[src/rtl/heat_zone_ctrl_pkg.sv]
// Shared encodings and defaults for the multi-zone heating/cooling controller.
// Temperatures are signed fixed point with TEMP_FRAC fractional bits (1/16 degC).
package heat_zone_ctrl_pkg;

  localparam logic [1:0] ST_IDLE  = 2'd0;
  localparam logic [1:0] ST_HEAT  = 2'd1;
  localparam logic [1:0] ST_COOL  = 2'd2;
  localparam logic [1:0] ST_FAULT = 2'd3;

  localparam logic [1:0] MODE_OFF       = 2'b00;
  localparam logic [1:0] MODE_HEAT_ONLY = 2'b01;
  localparam logic [1:0] MODE_COOL_ONLY = 2'b10;
  localparam logic [1:0] MODE_AUTO      = 2'b11;

  localparam int TEMP_FRAC = 4;

  typedef struct packed {
    logic heat;
    logic cool;
    logic fault;
  } zone_out_t;

endpackage

[src/rtl/heat_zone_fsm.sv]
// One zone: hysteresis compare, dwell counter and IDLE/HEAT/COOL/FAULT state.
// Outputs are registered; an input sampled at edge k is reflected after edge k.
module heat_zone_fsm
  import heat_zone_ctrl_pkg::*;
#(
  parameter int TEMP_W    = 12,
  parameter int HYST      = 32,
  parameter int MIN_DWELL = 4,
  parameter int T_MIN     = -640,
  parameter int T_MAX     = 1600
) (
  input  logic              clock,
  input  logic              rst,
  input  logic [1:0]        mode,
  input  logic [TEMP_W-1:0] target,
  input  logic [TEMP_W-1:0] temp,
  output zone_out_t         zout
);

  localparam int DW = $clog2(MIN_DWELL + 1);
  localparam logic [DW-1:0] DWELL_MAX = DW'(MIN_DWELL);
  localparam logic signed [TEMP_W:0] HYST_X = (TEMP_W+1)'(HYST);
  localparam logic signed [TEMP_W:0] TMIN_X = (TEMP_W+1)'(T_MIN);
  localparam logic signed [TEMP_W:0] TMAX_X = (TEMP_W+1)'(T_MAX);

  logic [1:0]    state_q, state_d;
  logic [DW-1:0] dwell_q, dwell_d;
  zone_out_t     out_q, out_d;

  logic signed [TEMP_W:0] temp_x, target_x, lo_x, hi_x;
  logic ready, heat_en, cool_en, out_of_range;

  always_comb begin
    // One extra bit keeps target +/- HYST from wrapping near the range limits.
    temp_x       = {temp[TEMP_W-1], temp};
    target_x     = {target[TEMP_W-1], target};
    lo_x         = target_x - HYST_X;
    hi_x         = target_x + HYST_X;
    ready        = (dwell_q == DWELL_MAX);
    heat_en      = (mode == MODE_HEAT_ONLY) || (mode == MODE_AUTO);
    cool_en      = (mode == MODE_COOL_ONLY) || (mode == MODE_AUTO);
    out_of_range = (temp_x < TMIN_X) || (temp_x > TMAX_X);

    state_d = state_q;
    if (out_of_range) begin
      state_d = ST_FAULT;
    end else if (state_q == ST_FAULT) begin
      if (mode == MODE_OFF) state_d = ST_IDLE;
    end else if (mode == MODE_OFF) begin
      state_d = ST_IDLE;
    end else begin
      case (state_q)
        ST_IDLE: begin
          if (ready && (temp_x < lo_x) && heat_en) state_d = ST_HEAT;
          else if (ready && (temp_x > hi_x) && cool_en) state_d = ST_COOL;
        end
        ST_HEAT: begin
          if (ready && ((temp_x >= target_x) || (mode == MODE_COOL_ONLY))) state_d = ST_IDLE;
        end
        ST_COOL: begin
          if (ready && ((temp_x <= target_x) || (mode == MODE_HEAT_ONLY))) state_d = ST_IDLE;
        end
        default: state_d = state_q;
      endcase
    end

    if (state_d != state_q) dwell_d = '0;
    else if (!ready)        dwell_d = dwell_q + DW'(1);
    else                    dwell_d = dwell_q;

    out_d.heat  = (state_d == ST_HEAT);
    out_d.cool  = (state_d == ST_COOL);
    out_d.fault = (state_d == ST_FAULT);
  end

  // Dwell is preset on reset so a fresh start may drive on the first cycle.
  always_ff @(posedge clock) begin
    if (rst) begin
      state_q <= ST_IDLE;
      dwell_q <= DWELL_MAX;
      out_q   <= '0;
    end else begin
      state_q <= state_d;
      dwell_q <= dwell_d;
      out_q   <= out_d;
    end
  end

  assign zout = out_q;

endmodule

[src/rtl/heat_zone_ctrl.sv]
// Multi-zone heating/cooling controller: one heat_zone_fsm per zone plus summary lamps.
// Per-zone outputs are registered inside each zone; lamps are ORs of those flops.
module heat_zone_ctrl
  import heat_zone_ctrl_pkg::*;
#(
  parameter int N_ZONES   = 4,
  parameter int TEMP_W    = 12,
  parameter int HYST      = 32,
  parameter int MIN_DWELL = 4,
  parameter int T_MIN     = -640,
  parameter int T_MAX     = 1600
) (
  input  logic                      clock,
  input  logic                      rst,
  input  logic [2*N_ZONES-1:0]      zone_mode,
  input  logic [TEMP_W*N_ZONES-1:0] zone_target,
  input  logic [TEMP_W*N_ZONES-1:0] zone_temp,
  output logic [N_ZONES-1:0]        heat_on,
  output logic [N_ZONES-1:0]        cool_on,
  output logic [N_ZONES-1:0]        zone_fault,
  output logic                      led_red,
  output logic                      led_green,
  output logic                      fault_any
);

  zone_out_t zout [N_ZONES];

  for (genvar i = 0; i < N_ZONES; i++) begin : g_zone
    heat_zone_fsm #(
      .TEMP_W    (TEMP_W),
      .HYST      (HYST),
      .MIN_DWELL (MIN_DWELL),
      .T_MIN     (T_MIN),
      .T_MAX     (T_MAX)
    ) u_fsm (
      .clock  (clock),
      .rst    (rst),
      .mode   (zone_mode[2*i +: 2]),
      .target (zone_target[TEMP_W*i +: TEMP_W]),
      .temp   (zone_temp[TEMP_W*i +: TEMP_W]),
      .zout   (zout[i])
    );

    assign heat_on[i]    = zout[i].heat;
    assign cool_on[i]    = zout[i].cool;
    assign zone_fault[i] = zout[i].fault;
  end

  assign led_red   = |heat_on;
  assign led_green = |cool_on;
  assign fault_any = |zone_fault;

endmodule
[config.mk]
export PLATFORM = asap7
export DESIGN_NAME = heat_zone_ctrl
export DESIGN_NICKNAME = d
export VERILOG_FILES = /design/src/rtl/heat_zone_ctrl_pkg.sv /design/src/rtl/heat_zone_fsm.sv /design/src/rtl/heat_zone_ctrl.sv
export SDC_FILE = /design/constraint.sdc
export NUM_CORES = 1
export LEC_CHECK = 0
export BUFFER_PORTS_ARGS = -buffer_cell BUFx2_ASAP7_75t_R
export CAP_MARGIN = 20
export CORE_UTILIZATION = 58
export CORNER = TC
export CTS_BUF_LIST = BUFx4_ASAP7_75t_R
export DETAILED_ROUTE_END_ITERATION = 10
export HOLD_SLACK_MARGIN = 2.0
export PLACE_DENSITY = 0.83
export SLEW_MARGIN = 20
export SYNTH_ARGS = -nofsm -noshare
export SYNTH_HDL_FRONTEND = slang
export SYNTH_SLANG_ARGS = --single-unit
[constraint.sdc]
# times in ps, capacitances in fF
create_clock -name clock -period 992 [get_ports clock]
set_input_delay 248 -clock clock [delete_from_list [all_inputs] [get_ports clock]]
set_output_delay 248 -clock clock [all_outputs]
set_load 3 [all_outputs]
== Yosys cells after proc, flatten, opt, wreduce, memory -nomap -nowiden ==
Index checks and enable logic that the tools add are counted.

* Mux-type cells: 44
* Order comparisons: 24
* Reduce and logical (&&, ||, !) cells: 59
* Equal/unequal tests: 48
* Add/sub/neg operators: 12

{| class="wikitable"
|+ Operator list
! cell !! count
|-
| $mux 2 || 32
|-
| $add 12x7->13 const B || 4
|-
| $gt 12x13->1 || 4
|-
| $lt 12x13->1 || 4
|-
| $sub 12x7->13 const B || 4
|-
| $eq 2x2->1 const B || 24
|-
| $ge 12x12->1 || 4
|-
| $gt 12x12->1 const B || 4
|-
| $le 12x12->1 || 4
|-
| $lt 12x11->1 const B || 4
|-
| $eq 2x1->1 const B || 12
|-
| $logic_and 1x1->1 || 24
|-
| $mux 3 || 8
|-
| $pmux 2 s3 || 4
|-
| $logic_or 1x1->1 || 20
|-
| $logic_not 2->1 || 8
|-
| $add 3x1->3 const B || 4
|-
| $eq 3x3->1 const B || 4
|-
| $reduce_or 4->1 || 3
|-
| $ne 2x2->1 || 4
|-
| $ne 2x2->1 const B || 4
|-
| $reduce_or 2->1 || 4
|}

* Bits in registers: 32
* Output and inout bits: 15
* Input bits: 106
* Logic and storage cells: 211

== Depth between registers and ports, before layout ==
Gate-level depths: netlist of run 1.

* Depth in word-level cells: 12
* Gate-level depth with buffers: 11
* Depth with buffers taken out: 10

== Cells and area by module ==
From an unflattened synthesis of run 1, not the netlist that was laid out.

* Cell total of the unflattened synthesis: 887
* Area total of the unflattened synthesis: 95.368 um^2

{| class="wikitable"
|+ Modules (own cells, without submodules)
! module !! seq. area each (um^2) !! cells each !! instances !! area an instance (um^2)
|-
| heat_zone_fsm || 2.333 || 221 || 4 || 23.765
|-
| heat_zone_ctrl || 0.000 || 3 || 1 || 0.306
|}

== Worst setup path after synthesis of run 1 ==
OpenSTA, ideal clock, no wires.

* Kind: in2reg
* From: in zone_target[32]
* To: reg g_zone[2].u_fsm.dwell_q[0]
* Arrival: 568.9 ps
* Slack: 402.6 ps
* Library setup time: 20.5 ps
* Required time: 971.5 ps
* Path buffers: 1
* Stages: 11
* Cells stage by stage: BUFx6f OR4x2 OR3x2 NAND2x1 AND4x1 AND4x1 OA21x2 OA22x2 OA211x2 OA211x2 AND4x2

* Word-level cells in the longest chain between the ends: 12
* Elaborated cells on any way between the ends: 24
* Those cells by class: add/sub: 2; order compare: 4; eq/ne: 1; mux: 8; reduce/logical: 9

{| class="wikitable"
|+ RTL lines
! what !! RTL line !! text
|-
| start: declaration || heat_zone_ctrl.sv:16 || <nowiki>input logic [TEMP_W*N_ZONES-1:0] zone_target,</nowiki>
|-
| $add 12x7->13 || heat_zone_fsm.sv:38 || <nowiki>hi_x = target_x + HYST_X;</nowiki>
|-
| $gt 12x13->1 || heat_zone_fsm.sv:55 || <nowiki>else if (ready && (temp_x > hi_x) && cool_en) state_d = ST_COOL;</nowiki>
|-
| $logic_and 1x1->1 (2 in a row) || heat_zone_fsm.sv:55 ||
|-
| $mux 2 || heat_zone_fsm.sv:55 ||
|-
| $mux 2 || heat_zone_fsm.sv:54 || <nowiki>if (ready && (temp_x < lo_x) && heat_en) state_d = ST_HEAT;</nowiki>
|-
| $pmux 2 s3 * || heat_zone_fsm.sv:52 || <nowiki>case (state_q)</nowiki>
|-
| $mux 2 * || heat_zone_fsm.sv:49 || <nowiki>end else if (mode == MODE_OFF) begin</nowiki>
|-
| $mux 2 * || heat_zone_fsm.sv:47 || <nowiki>end else if (state_q == ST_FAULT) begin</nowiki>
|-
| $mux 2 * || heat_zone_fsm.sv:45 || <nowiki>if (out_of_range) begin</nowiki>
|-
| $ne 2x2->1 * || heat_zone_fsm.sv:67 || <nowiki>if (state_d != state_q) dwell_d = '0;</nowiki>
|-
| $reduce_or 2->1 (no source line) * || n/a ||
|-
| end signal: assignment || heat_zone_fsm.sv:84 || <nowiki>dwell_q <= dwell_d;</nowiki>
|-
| end: declaration || heat_zone_fsm.sv:27 || <nowiki>logic [DW-1:0] dwell_q, dwell_d;</nowiki>
|}

Every way passes the cells marked *; elsewhere a longest branch is shown, timed or not.
A chain may end at the register's enable or synchronous reset.

== Final worst setup path of run 1 ==
* From: in zone_target[29]
* To: reg g_zone[2].u_fsm.dwell_q[0]

Same word-level chain as after synthesis.

==> flow_summary.yaml, run 1 <==
run_status:
  status: "finished, final reports clean"
synthesis:
  synth_area_per_cell_sq_um: 0.1074
  yosysUniqueCellTypes: 46
  async_flop_share: 0
  syn_inst: 840
  ys_seq_area_frac: 0.1035
  ys_ff_latch: 32
  syn_nets: 946
  synth-main-ff-cell: "DFFHQNx1"
  yosysWarnings: 1
  syn_area_sq_um: 90.18
  yosysTopAreaCell: "DFFHQNx1"
  synthTopCellsByArea: "DFFHQNx1 10%, XNOR2x2 10%, AO21x1 7.6%"
  synth_top_area_share: 0.1035
clock_tree:
  cts_setup_buffers: 0
  cts_tree: "built"
  clkLatencyLatePin_ps: 55
  cts_resized: 0
  cts_buffers: 5
  htree_num_levels: 2
  cts.clk_slew.worst_paths_ps: 20
  clock-sinks: 32
  root_buffer: "BUFx4"
  postCtsHoldBufs: 0
  cts_buffer_depth: 2
job:
  maxCapViolations: 0
timing:
  fin_skew_ps: 3.117
  slew_viol_final: 0
  fin_crit_ps: 565.4
  period_share: 0.5700
  worst_slew_margin_rel: 0.7347
  setup_viol: 0
  grt_setup_unrepaired: "false"
  fin_setup_tns_ps: 0
  hold_violations: 0
  timing_worst_slew_pin_value_ps: 84.91
  max_freq_mhz: 1769
global_route:
  grt_overflow: 0
  grt_max_degree: 16
  grt_pass1_vias: 7065
  grt_first_pass_wirelength_mm: 2.942
  track_usage: 0.1005
floorplanning:
  initial_utilization: 0.5976
  io_pins: 121
  core_sq_um: 150.9
  fp.dieH_um: 14.47
  fp.dieW_um: 14.47
  dieArea_sq_um: 209.4
  placementRows: 45
route:
  drc_errors: 0
  avgViaCountPerCell: 7.528
  wirelength_mm: 1.766
  avgRoutedWirePerCell_um: 1.742
  drtIter0Drc: 156
  antenna_left: 0
  dr.pass1.iters: 4
  vias: 7633
finish:
  drive_gt1_frac: 0.4015
  synthToLayoutAreaGrowth_pct: 9.717
  final_common_cell: "INVx1"
  layout.cells.non_filler: 1014
  fin_area_sq_um: 98.94
  fill_cells: 873
  final_cell_mix: "123 x INVx1, 120 x BUFx2, 78 x AO21x1"
  final_nets: 1029
  n_antenna_cell: 0
power_and_ir_drop:
  switching_share: 0.4018
  ir_worst_vdd_mv: 0.7557
  p_switching_mw: 0.07258
  power_mw: 0.1806
  p_seq_frac: 0.258
  clock_power_share: 0.132
  power_frac_comb: 0.610
  internal_power_mw: 0.1080
  pwr_density_cell_nw_per_um2: 1826
  power.leakage_nw: 74.26
critical_path:
  cp.required_ps: 1034
  critPathMaxFanout: 15
  rr_startpoint: "g_zone[2].u_fsm.dwell_q[0]$_SDFFE_PP0N_"
  crit_arrival_ps: 608
  reg2reg_depth: 9
  cp-start-kind: "primary input"
  critPathKind: "primary input to register"
  timing.rr.end: "g_zone[2].u_fsm.dwell_q[2]$_SDFFE_PP1P_"
  reg2reg_setup_slack_ps: 648
  startpoint: "zone_target[29]"
  end_kind: "register"
  cp-endpoint: "g_zone[2].u_fsm.dwell_q[0]$_SDFFE_PP0N_"
placement:
  hpwl_mm: 1.491
  postPlaceCellArea_sq_um: 98.21
  dp_cells: 1006
  gp_congestion: 0.5626
  place.port_buffers: 120
hold_path:
  hold_class: "register to register"
  hold_path_depth: 1
[synth_stat cells (10+ instances only)]
library cell / count
AND2x2: 43
AND3x1: 34
AND4x1: 31
AO21x1: 78
AO22x1: 10
AO32x1: 11
AOI21x1: 14
AOI22x1: 12
BUFx2: 39
DFFHQNx1: 32
INVx1: 123
MAJx2: 13
NAND2x1: 65
NOR2x1: 29
OA211x2: 29
OA21x2: 32
OAI21x1: 24
OR2x2: 24
OR3x1: 32
OR4x1: 14
XNOR2x2: 58
XOR2x2: 12
[layout make-up]
cell class	count	area, sq um	area share
Inverter	123	5.380	0.05438
Multi-Input combinational cell	641	72.13	0.7290
Timing Repair Buffer	120	8.748	0.08842
Sequential cell	32	9.331	0.09431
Clock inverter	3	0.2187	0.002210
Tap cell	90	2.624	0.02653
Clock buffer	5	0.5103	0.005158
[worst min-delay path by stage]
stage | startpoint | to | slack (ps)
after global placement | g_zone[3].u_fsm.dwell_q[0]$_SDFFE_PP0N_ | g_zone[3].u_fsm.dwell_q[0]$_SDFFE_PP0N_ | 66
after detailed placement | g_zone[3].u_fsm.dwell_q[0]$_SDFFE_PP0N_ | g_zone[3].u_fsm.dwell_q[0]$_SDFFE_PP0N_ | 67
after global routing | g_zone[3].u_fsm.dwell_q[0]$_SDFFE_PP0N_ | g_zone[3].u_fsm.dwell_q[0]$_SDFFE_PP0N_ | 70
final | g_zone[3].u_fsm.dwell_q[0]$_SDFFE_PP0N_ | g_zone[3].u_fsm.dwell_q[0]$_SDFFE_PP0N_ | 68
after CTS | g_zone[3].u_fsm.dwell_q[0]$_SDFFE_PP0N_ | g_zone[3].u_fsm.dwell_q[0]$_SDFFE_PP0N_ | 68
after floorplan | g_zone[3].u_fsm.dwell_q[0]$_SDFFE_PP0N_ | g_zone[3].u_fsm.dwell_q[0]$_SDFFE_PP0N_ | 64
[state kept, by name, summed over array words and instances (netlist names)]
signal / cells
g_zone.u_fsm.zout: 12
g_zone.u_fsm.dwell_q: 12
g_zone.u_fsm.state_q: 8
[power groups by stage]
stage / logic [mW] / registers [mW] / clock network, mW
floorplan: 0.0917 / 0.0475 / 0
global placement: 0.109 / 0.0481 / 0
detailed placement: 0.110 / 0.0481 / 0
CTS: 0.110 / 0.0466 / 0.0240
global route: 0.115 / 0.0469 / 0.0253
finish: 0.110 / 0.0466 / 0.0238
[layer usage]
layer,up-vias,GRT usage,wire (um)
M7,-,0,0
M6,0,0,0
M2,4017,0.2283,684
M4,79,0.02641,153
M1,3141,-,-
M5,0,0.02672,78
M3,396,0.2047,849
[logic make-up after synthesis]
kind of cell / Yosys count / synth area share
adder cells (fa/ha/maj): 13 / 0.01892
buffers and inverters: 167 / 0.09669
flip-flops: 32 / 0.1035
AO/OA/AOI/OAI: 260 / 0.3470
XOR/XNOR: 71 / 0.1264
AND/OR/NAND/NOR: 297 / 0.3075
[critical path, cell delays in order]
cell,delay [ps]
BUFx2,36
OR4x2,59
OR3x2,47
NAND2x1,17
AND4x1,32
AND4x1,30
OA21x2,22
OA22x2,22
OA211x2,26
OA211x2,30
AND4x2,35
[stage by stage]
step | hold slack (ps) | worst slack (ps) | utilization
final | 68.08 | 426.6 | 0.6557
after global routing | 70.08 | 422.8 | 0.6557
after CTS | 67.57 | 429.8 | 0.6557
after detailed placement | 67.28 | 366.2 | 0.6508
after global placement | 66.25 | 370.9 | 0.6508
after floorplan | 63.82 | 402.6 | -
No activity file was read; power rests on OpenSTA's default activity.
==> run 2, diff against run 1 <==
- ABC_AREA: unset -> 1
- CORE_UTILIZATION: 58 -> 55
- PLACE_DENSITY: 0.83 -> 0.81
- clock period: 992 -> 510 ps (I/O delays scaled with it)
==> flow_summary.yaml, run 2 <==
run_status:
  status: "finished, final reports clean"
timing:
  grt_setup_unrepaired: "false"
  fin_skew_ps: 2.610
  hold_violations: 0
  setup_viol: 0
  period_share: 0.8068
  fin_crit_ps: 411.5
  max_freq_mhz: 2430
  fin_setup_tns_ps: 0
  slew_viol_final: 0
  timing_worst_slew_pin_value_ps: 118.7
  worst_slew_margin_rel: 0.6292
power_and_ir_drop:
  p_switching_mw: 0.1957
  internal_power_mw: 0.2109
  power_mw: 0.4067
  clock_power_share: 0.111
  pwr_density_cell_nw_per_um2: 3369
  ir_worst_vdd_mv: 1.259
  power_frac_comb: 0.666
  power.leakage_nw: 84.61
  p_seq_frac: 0.223
  switching_share: 0.4812
job:
  maxCapViolations: 0
clock_tree:
  cts_buffers: 5
  htree_num_levels: 2
  cts_setup_buffers: 0
  clkLatencyLatePin_ps: 54
  cts_resized: 0
  clock-sinks: 32
  cts_tree: "built"
  postCtsHoldBufs: 0
  cts_buffer_depth: 2
  root_buffer: "BUFx4"
  cts.clk_slew.worst_paths_ps: 21
synthesis:
  synth_compound_area_frac: 0.2654
  yosysWarnings: 1
  ys_top_cells_by_count: "216 x INVx1, 159 x NAND2x1, 146 x NOR2x1, 106 x AOI21x1, 105 x OAI21x1"
  synth-main-ff-cell: "DFFHQNx1"
  ys_seq_area_frac: 0.08355
  syn_area_sq_um: 111.7
  synth_comb_area_leader: "simple AND/OR/NAND/NOR gates"
  synth_xor_area_frac: 0.1120
  syn_nets: 1195
  synth_area_per_cell_sq_um: 0.1026
  synthSimpleGateAreaFrac: 0.4063
  syn_inst: 1089
  synth_top_area_share: 0.1245
  synthTopCellsByArea: "NAND2x1 12%, NOR2x1 11%, AOI21x1 11%"
  yosysMostFrequentCell: "INVx1"
  yosysTopAreaCell: "NAND2x1"
  synthAdderAreaFrac: 0.008225
  ys_ff_latch: 32
  yosysUniqueCellTypes: 38
  async_flop_share: 0
placement:
  gp_congestion: 0.5713
  place.port_buffers: 120
  hpwl_mm: 1.718
critical_path:
  critical_path.max_stage_delay_ps: 39
  cp.required_ps: 551
  reg2reg_setup_slack_ps: 172
  cp_cell_sequence: "BUFx2 > NOR2x2 > NAND2x1 > NOR2x1 > NAND2x2 > AOI21x1 > OAI21x1 > AOI21x1 > OAI21x1 > AOI21x1 > OAI21x1 > XOR2x1 > INVx2 > NOR3x1"
  critPathKind: "primary input to register"
  timing.rr.end: "g_zone[3].u_fsm.dwell_q[1]$_SDFFE_PP0N_"
  end_kind: "register"
  slowest_stage: "NOR2x2"
  critPathMaxFanout: 10
  cp-start-kind: "primary input"
  rr_startpoint: "g_zone[3].u_fsm.dwell_q[0]$_SDFFE_PP0N_"
  crit_arrival_ps: 452
  reg2reg_depth: 12
route:
  dr_wl_m4_um: 123
  dr.pass1.iters: 4
  wl_m2_um: 726
  antenna_left: 0
  avgViaCountPerCell: 6.271
  drc_errors: 0
  wirelength_mm: 1.867
  avgRoutedWirePerCell_um: 1.447
  top_layer: "M5"
  m3_length_um: 950
  drtIter0Drc: 79
  vias: 8089
finish:
  n_antenna_cell: 0
  postLayoutCoreUtil: 0.6055
  final_common_cell: "INVx1"
  drive_gt1_frac: 0.2648
  synthToLayoutAreaGrowth_pct: 8.107
  final_nets: 1291
  final_cell_mix: "216 x INVx1, 159 x NAND2x1, 146 x NOR2x1"
hold_path:
  hold_class: "register to register"
  hold_start: "g_zone[3].u_fsm.dwell_q[0]$_SDFFE_PP0N_"
  whs_endpoint: "g_zone[3].u_fsm.dwell_q[0]$_SDFFE_PP0N_"
  hold_path_depth: 2
floorplanning:
  fp.dieH_um: 16.25
  core_sq_um: 199.4
  fp.dieW_um: 16.25
  initial_utilization: 0.5601
  placementRows: 52
  dieArea_sq_um: 264.0
  io_pins: 121
global_route:
  grt_first_pass_wirelength_mm: 3.229
  grt_overflow: 0
  grt_pass1_vias: 7907
  track_usage: 0.08820
  grt_max_degree: 13
## run 2: changes by cell type in the layout (fill, tap and decap cells not counted), moves of 41 or more
cell,previous run,this run
AOI21x1,14,106
NAND2x1,65,159
INVx1,123,216
NOR2x1,29,146
OAI21x1,24,105
XNOR2x2,58,17
AO21x1,78,13
## run 2: power groups by stage
stage | sequential, mW | clock, mW | combinational (mW)
final | 0.0906 | 0.0452 | 0.271
after global placement | 0.0936 | 0 | 0.269
after detailed placement | 0.0937 | 0 | 0.272
after global routing | 0.0912 | 0.0482 | 0.286
after floorplan | 0.0927 | 0 | 0.235
after CTS | 0.0908 | 0.0460 | 0.273
## run 2: how the worst max path moves through the flow
stage          slack, ps                                      end       startpoint
6_report              99  g_zone[1].u_fsm.dwell_q[0]$_SDFFE_PP0N_  zone_target[17]
3_5_place_dp          39  g_zone[1].u_fsm.dwell_q[1]$_SDFFE_PP0N_  zone_target[17]
4_1_cts              103  g_zone[1].u_fsm.dwell_q[1]$_SDFFE_PP0N_  zone_target[17]
2_1_floorplan         92  g_zone[3].u_fsm.dwell_q[0]$_SDFFE_PP0N_  zone_target[42]
3_3_place_gp          45  g_zone[1].u_fsm.dwell_q[0]$_SDFFE_PP0N_  zone_target[18]
5_1_grt               89  g_zone[1].u_fsm.dwell_q[0]$_SDFFE_PP0N_  zone_target[17]
## run 2: area by class of cell
| type | count | area [sq um] |
|---|---|---|
| clock buffers | 5 | 0.5103 |
| clock inverters | 3 | 0.1895 |
| fillers | 1139 | 78.66 |
| inverters | 233 | 10.48 |
| multi-input cells | 793 | 88.44 |
| flip-flops and latches | 32 | 9.331 |
| well taps | 104 | 3.033 |
| repair buffers | 120 | 8.748 |
## run 2: cell families after synthesis
group,after synthesis
compound gates,256
xor+xnor,77
fa+ha+maj,7
buf+inv,264
flops,32
simple gates,453
## run 2: metal layers
metal / up-vias / GRT usage
M4: 65 / 0.01429
M2: 4211 / 0.1991
M3: 271 / 0.1904
M5: 0 / 0.01993
M6: 0 / 0
M1: 3542 / -
M7: - / 0
## run 2: critical path, delay by kind of cell
family / cells / cell delay, ps
and+or+nand+nor: 5 / 129
buffers and inverters: 2 / 53
AOI/OAI and AO/OA: 6 / 102
xor gates and xnor gates: 1 / 34
## run 2: per-stage QoR
| step | setup WS (ps) | hold slack, ps | instance area, sq um | std cells |
|---|---|---|---|---|
| after floorplan | 92.44 | 68.03 | 111.7 | 1089 |
| after global placement | 45.23 | 70.11 | 120.0 | 1282 |
| after detailed placement | 39.43 | 70.79 | 120.0 | 1282 |
| after CTS | 103.0 | 70.92 | 120.7 | 1290 |
| after global routing | 89.12 | 74.48 | 120.7 | 1290 |
| final | 98.54 | 70.43 | 120.7 | 1290 |
==> run 3, diff against run 2 <==
- clock period: 510 -> 370 ps (I/O delays scaled with it)
==> flow_summary.yaml, run 3 (synthesis gave the netlist of run 2 again) <==
critical_path:
  cp_cell_sequence: "BUFx2 > NAND2x2 > NOR2x2 > NAND2x1 > OAI21x1 > AOI21x1 > INVx1 > AOI21x1 > NAND2x1 > OAI21x1 > AOI21x1 > OAI21x1 > XOR2x1 > OAI21x1 > OAI21x1"
  reg2reg_setup_slack_ps: 42
  cp-start-kind: "primary input"
  slowest_stage: "BUFx2"
  crit_arrival_ps: 391
  crit_buf_inv: 2
  reg2reg_depth: 12
  timing.rr.end: "g_zone[3].u_fsm.dwell_q[1]$_SDFFE_PP0N_"
  critical_path.max_stage_delay_ps: 33
  cp_common_cell: "OAI21x1"
  rr_startpoint: "g_zone[3].u_fsm.dwell_q[0]$_SDFFE_PP0N_"
  cp.required_ps: 410
  path_delay_family: "compound AO/OA/AOI/OAI gates"
  end_kind: "register"
  critPathKind: "primary input to register"
  critPathMaxFanout: 7
  startpoint: "zone_target[29]"
global_route:
  grt_overflow: 0
  track_usage: 0.09469
  grt_max_degree: 13
  grt_pass1_vias: 8905
  grt_first_pass_wirelength_mm: 3.506
timing:
  worst_slew_margin_rel: 0.6363
  period_share: 0.9482
  grt_setup_unrepaired: "false"
  whs_ps: 70.43
  hold_violations: 0
  slew_viol_final: 0
  max_freq_mhz: 2850
  fin_skew_ps: 3.024
  fin_crit_ps: 350.8
  timing_worst_slew_pin_value_ps: 116.4
  setup_viol: 0
floorplanning:
  placementRows: 52
  core_sq_um: 199.4
  io_pins: 121
  fp.dieW_um: 16.25
  fp.dieH_um: 16.25
  dieArea_sq_um: 264.0
  initial_utilization: 0.5601
clock_tree:
  postCtsHoldBufs: 0
  htree_num_levels: 2
  cts_tree: "built"
  cts_setup_buffers: 0
  clkLatencyLatePin_ps: 54
  cts_buffers: 5
  cts.clk_slew.worst_paths_ps: 21
  clock-sinks: 32
  root_buffer: "BUFx4"
  cts_buffer_depth: 2
  cts_resized: 0
power_and_ir_drop:
  clock_power_share: 0.101
  ir_worst_vdd_mv: 1.986
  p_switching_mw: 0.2825
  internal_power_mw: 0.3351
  pwr_density_cell_nw_per_um2: 4488
  switching_share: 0.4573
  p_seq_frac: 0.202
  power_mw: 0.6176
  power.leakage_nw: 106.1
  power_frac_comb: 0.697
run_status:
  status: "finished, final reports clean"
route:
  drtIter0Drc: 79
  avgRoutedWirePerCell_um: 1.333
  drc_errors: 0
  antenna_left: 0
  vias: 8810
  dr.pass1.iters: 3
  avgViaCountPerCell: 5.989
  wirelength_mm: 1.961
hold_path:
  hold_path_depth: 2
  hold_start: "g_zone[3].u_fsm.dwell_q[0]$_SDFFE_PP0N_"
  hold_class: "register to register"
  whs_endpoint: "g_zone[3].u_fsm.dwell_q[0]$_SDFFE_PP0N_"
placement:
  hpwl_mm: 1.854
  gp_congestion: 0.5729
  place.port_buffers: 120
finish:
  final_nets: 1472
  final_common_cell: "INVx1"
  drive_gt1_frac: 0.3687
  fill_cells: 1117
  n_antenna_cell: 0
  synthToLayoutAreaGrowth_pct: 23.22
  final_cell_mix: "213 x INVx1, 175 x BUFx3, 157 x NAND2x1"
job:
  maxCapViolations: 0
-- run 3: tightest hold or removal path: stages, from the launching register on --
cell and delay [ps]:
DFFHQNx1 60, OAI21x1 15, NOR2x2 11
-- run 3: power groups by stage --
| stage | sequential, mW | clock [mW] | combinational [mW] |
|---|---|---|---|
| floorplan | 0.128 | 0 | 0.328 |
| global placement | 0.129 | 0 | 0.426 |
| finish | 0.125 | 0.0623 | 0.430 |
| global route | 0.126 | 0.0663 | 0.453 |
| CTS | 0.125 | 0.0629 | 0.433 |
| detailed placement | 0.129 | 0 | 0.432 |
-- run 3: metrics by stage --
step | cells | util | instance area, sq um | setup TNS [ps] | setup WS, ps
global placement | 1463 | 0.6867 | 136.9 | -820.1 | -34.60
CTS | 1471 | 0.6902 | 137.6 | 0 | 18.78
detailed placement | 1463 | 0.6867 | 136.9 | -961.7 | -42.13
global route | 1471 | 0.6902 | 137.6 | 0 | 4.364
floorplan | 1089 | - | 113.3 | -40.95 | -9.408
finish | 1471 | 0.6902 | 137.6 | 0 | 19.16
-- run 3: how the worst max path moves through the flow --
stage                                                          to  cells past startpoint
after global placement    g_zone[0].u_fsm.dwell_q[1]$_SDFFE_PP0N_                     15
after floorplan           g_zone[3].u_fsm.dwell_q[0]$_SDFFE_PP0N_                     14
final                     g_zone[2].u_fsm.dwell_q[2]$_SDFFE_PP1P_                     15
after global routing      g_zone[2].u_fsm.dwell_q[1]$_SDFFE_PP0N_                     16
after detailed placement  g_zone[2].u_fsm.dwell_q[2]$_SDFFE_PP1P_                     15
after CTS                 g_zone[2].u_fsm.dwell_q[2]$_SDFFE_PP1P_                     15
-- run 3: layout make-up --
class,count,area (sq um),area share
clock buffers,5,0.5103,0.003708
clock inverters,3,0.1895,0.001377
inverters,233,10.61,0.07713
multi-input cells,793,89.01,0.6468
flip-flops and latches,32,9.331,0.06780
well taps,104,3.033,0.02204
repair buffers,301,24.93,0.1812
-- run 3: per-layer routing --
layer | global-route usage | part of all wire | vias to the layer above | routed length [um]
M3 | 0.2066 | 0.52 | 302 | 1012
M4 | 0.01935 | 0.078 | 64 | 152
M2 | 0.2095 | 0.37 | 4541 | 735
M7 | 0 | 0 | - | 0
M1 | - | - | 3903 | -
M5 | 0.01900 | 0.031 | 0 | 61
M6 | 0 | 0 | 0 | 0
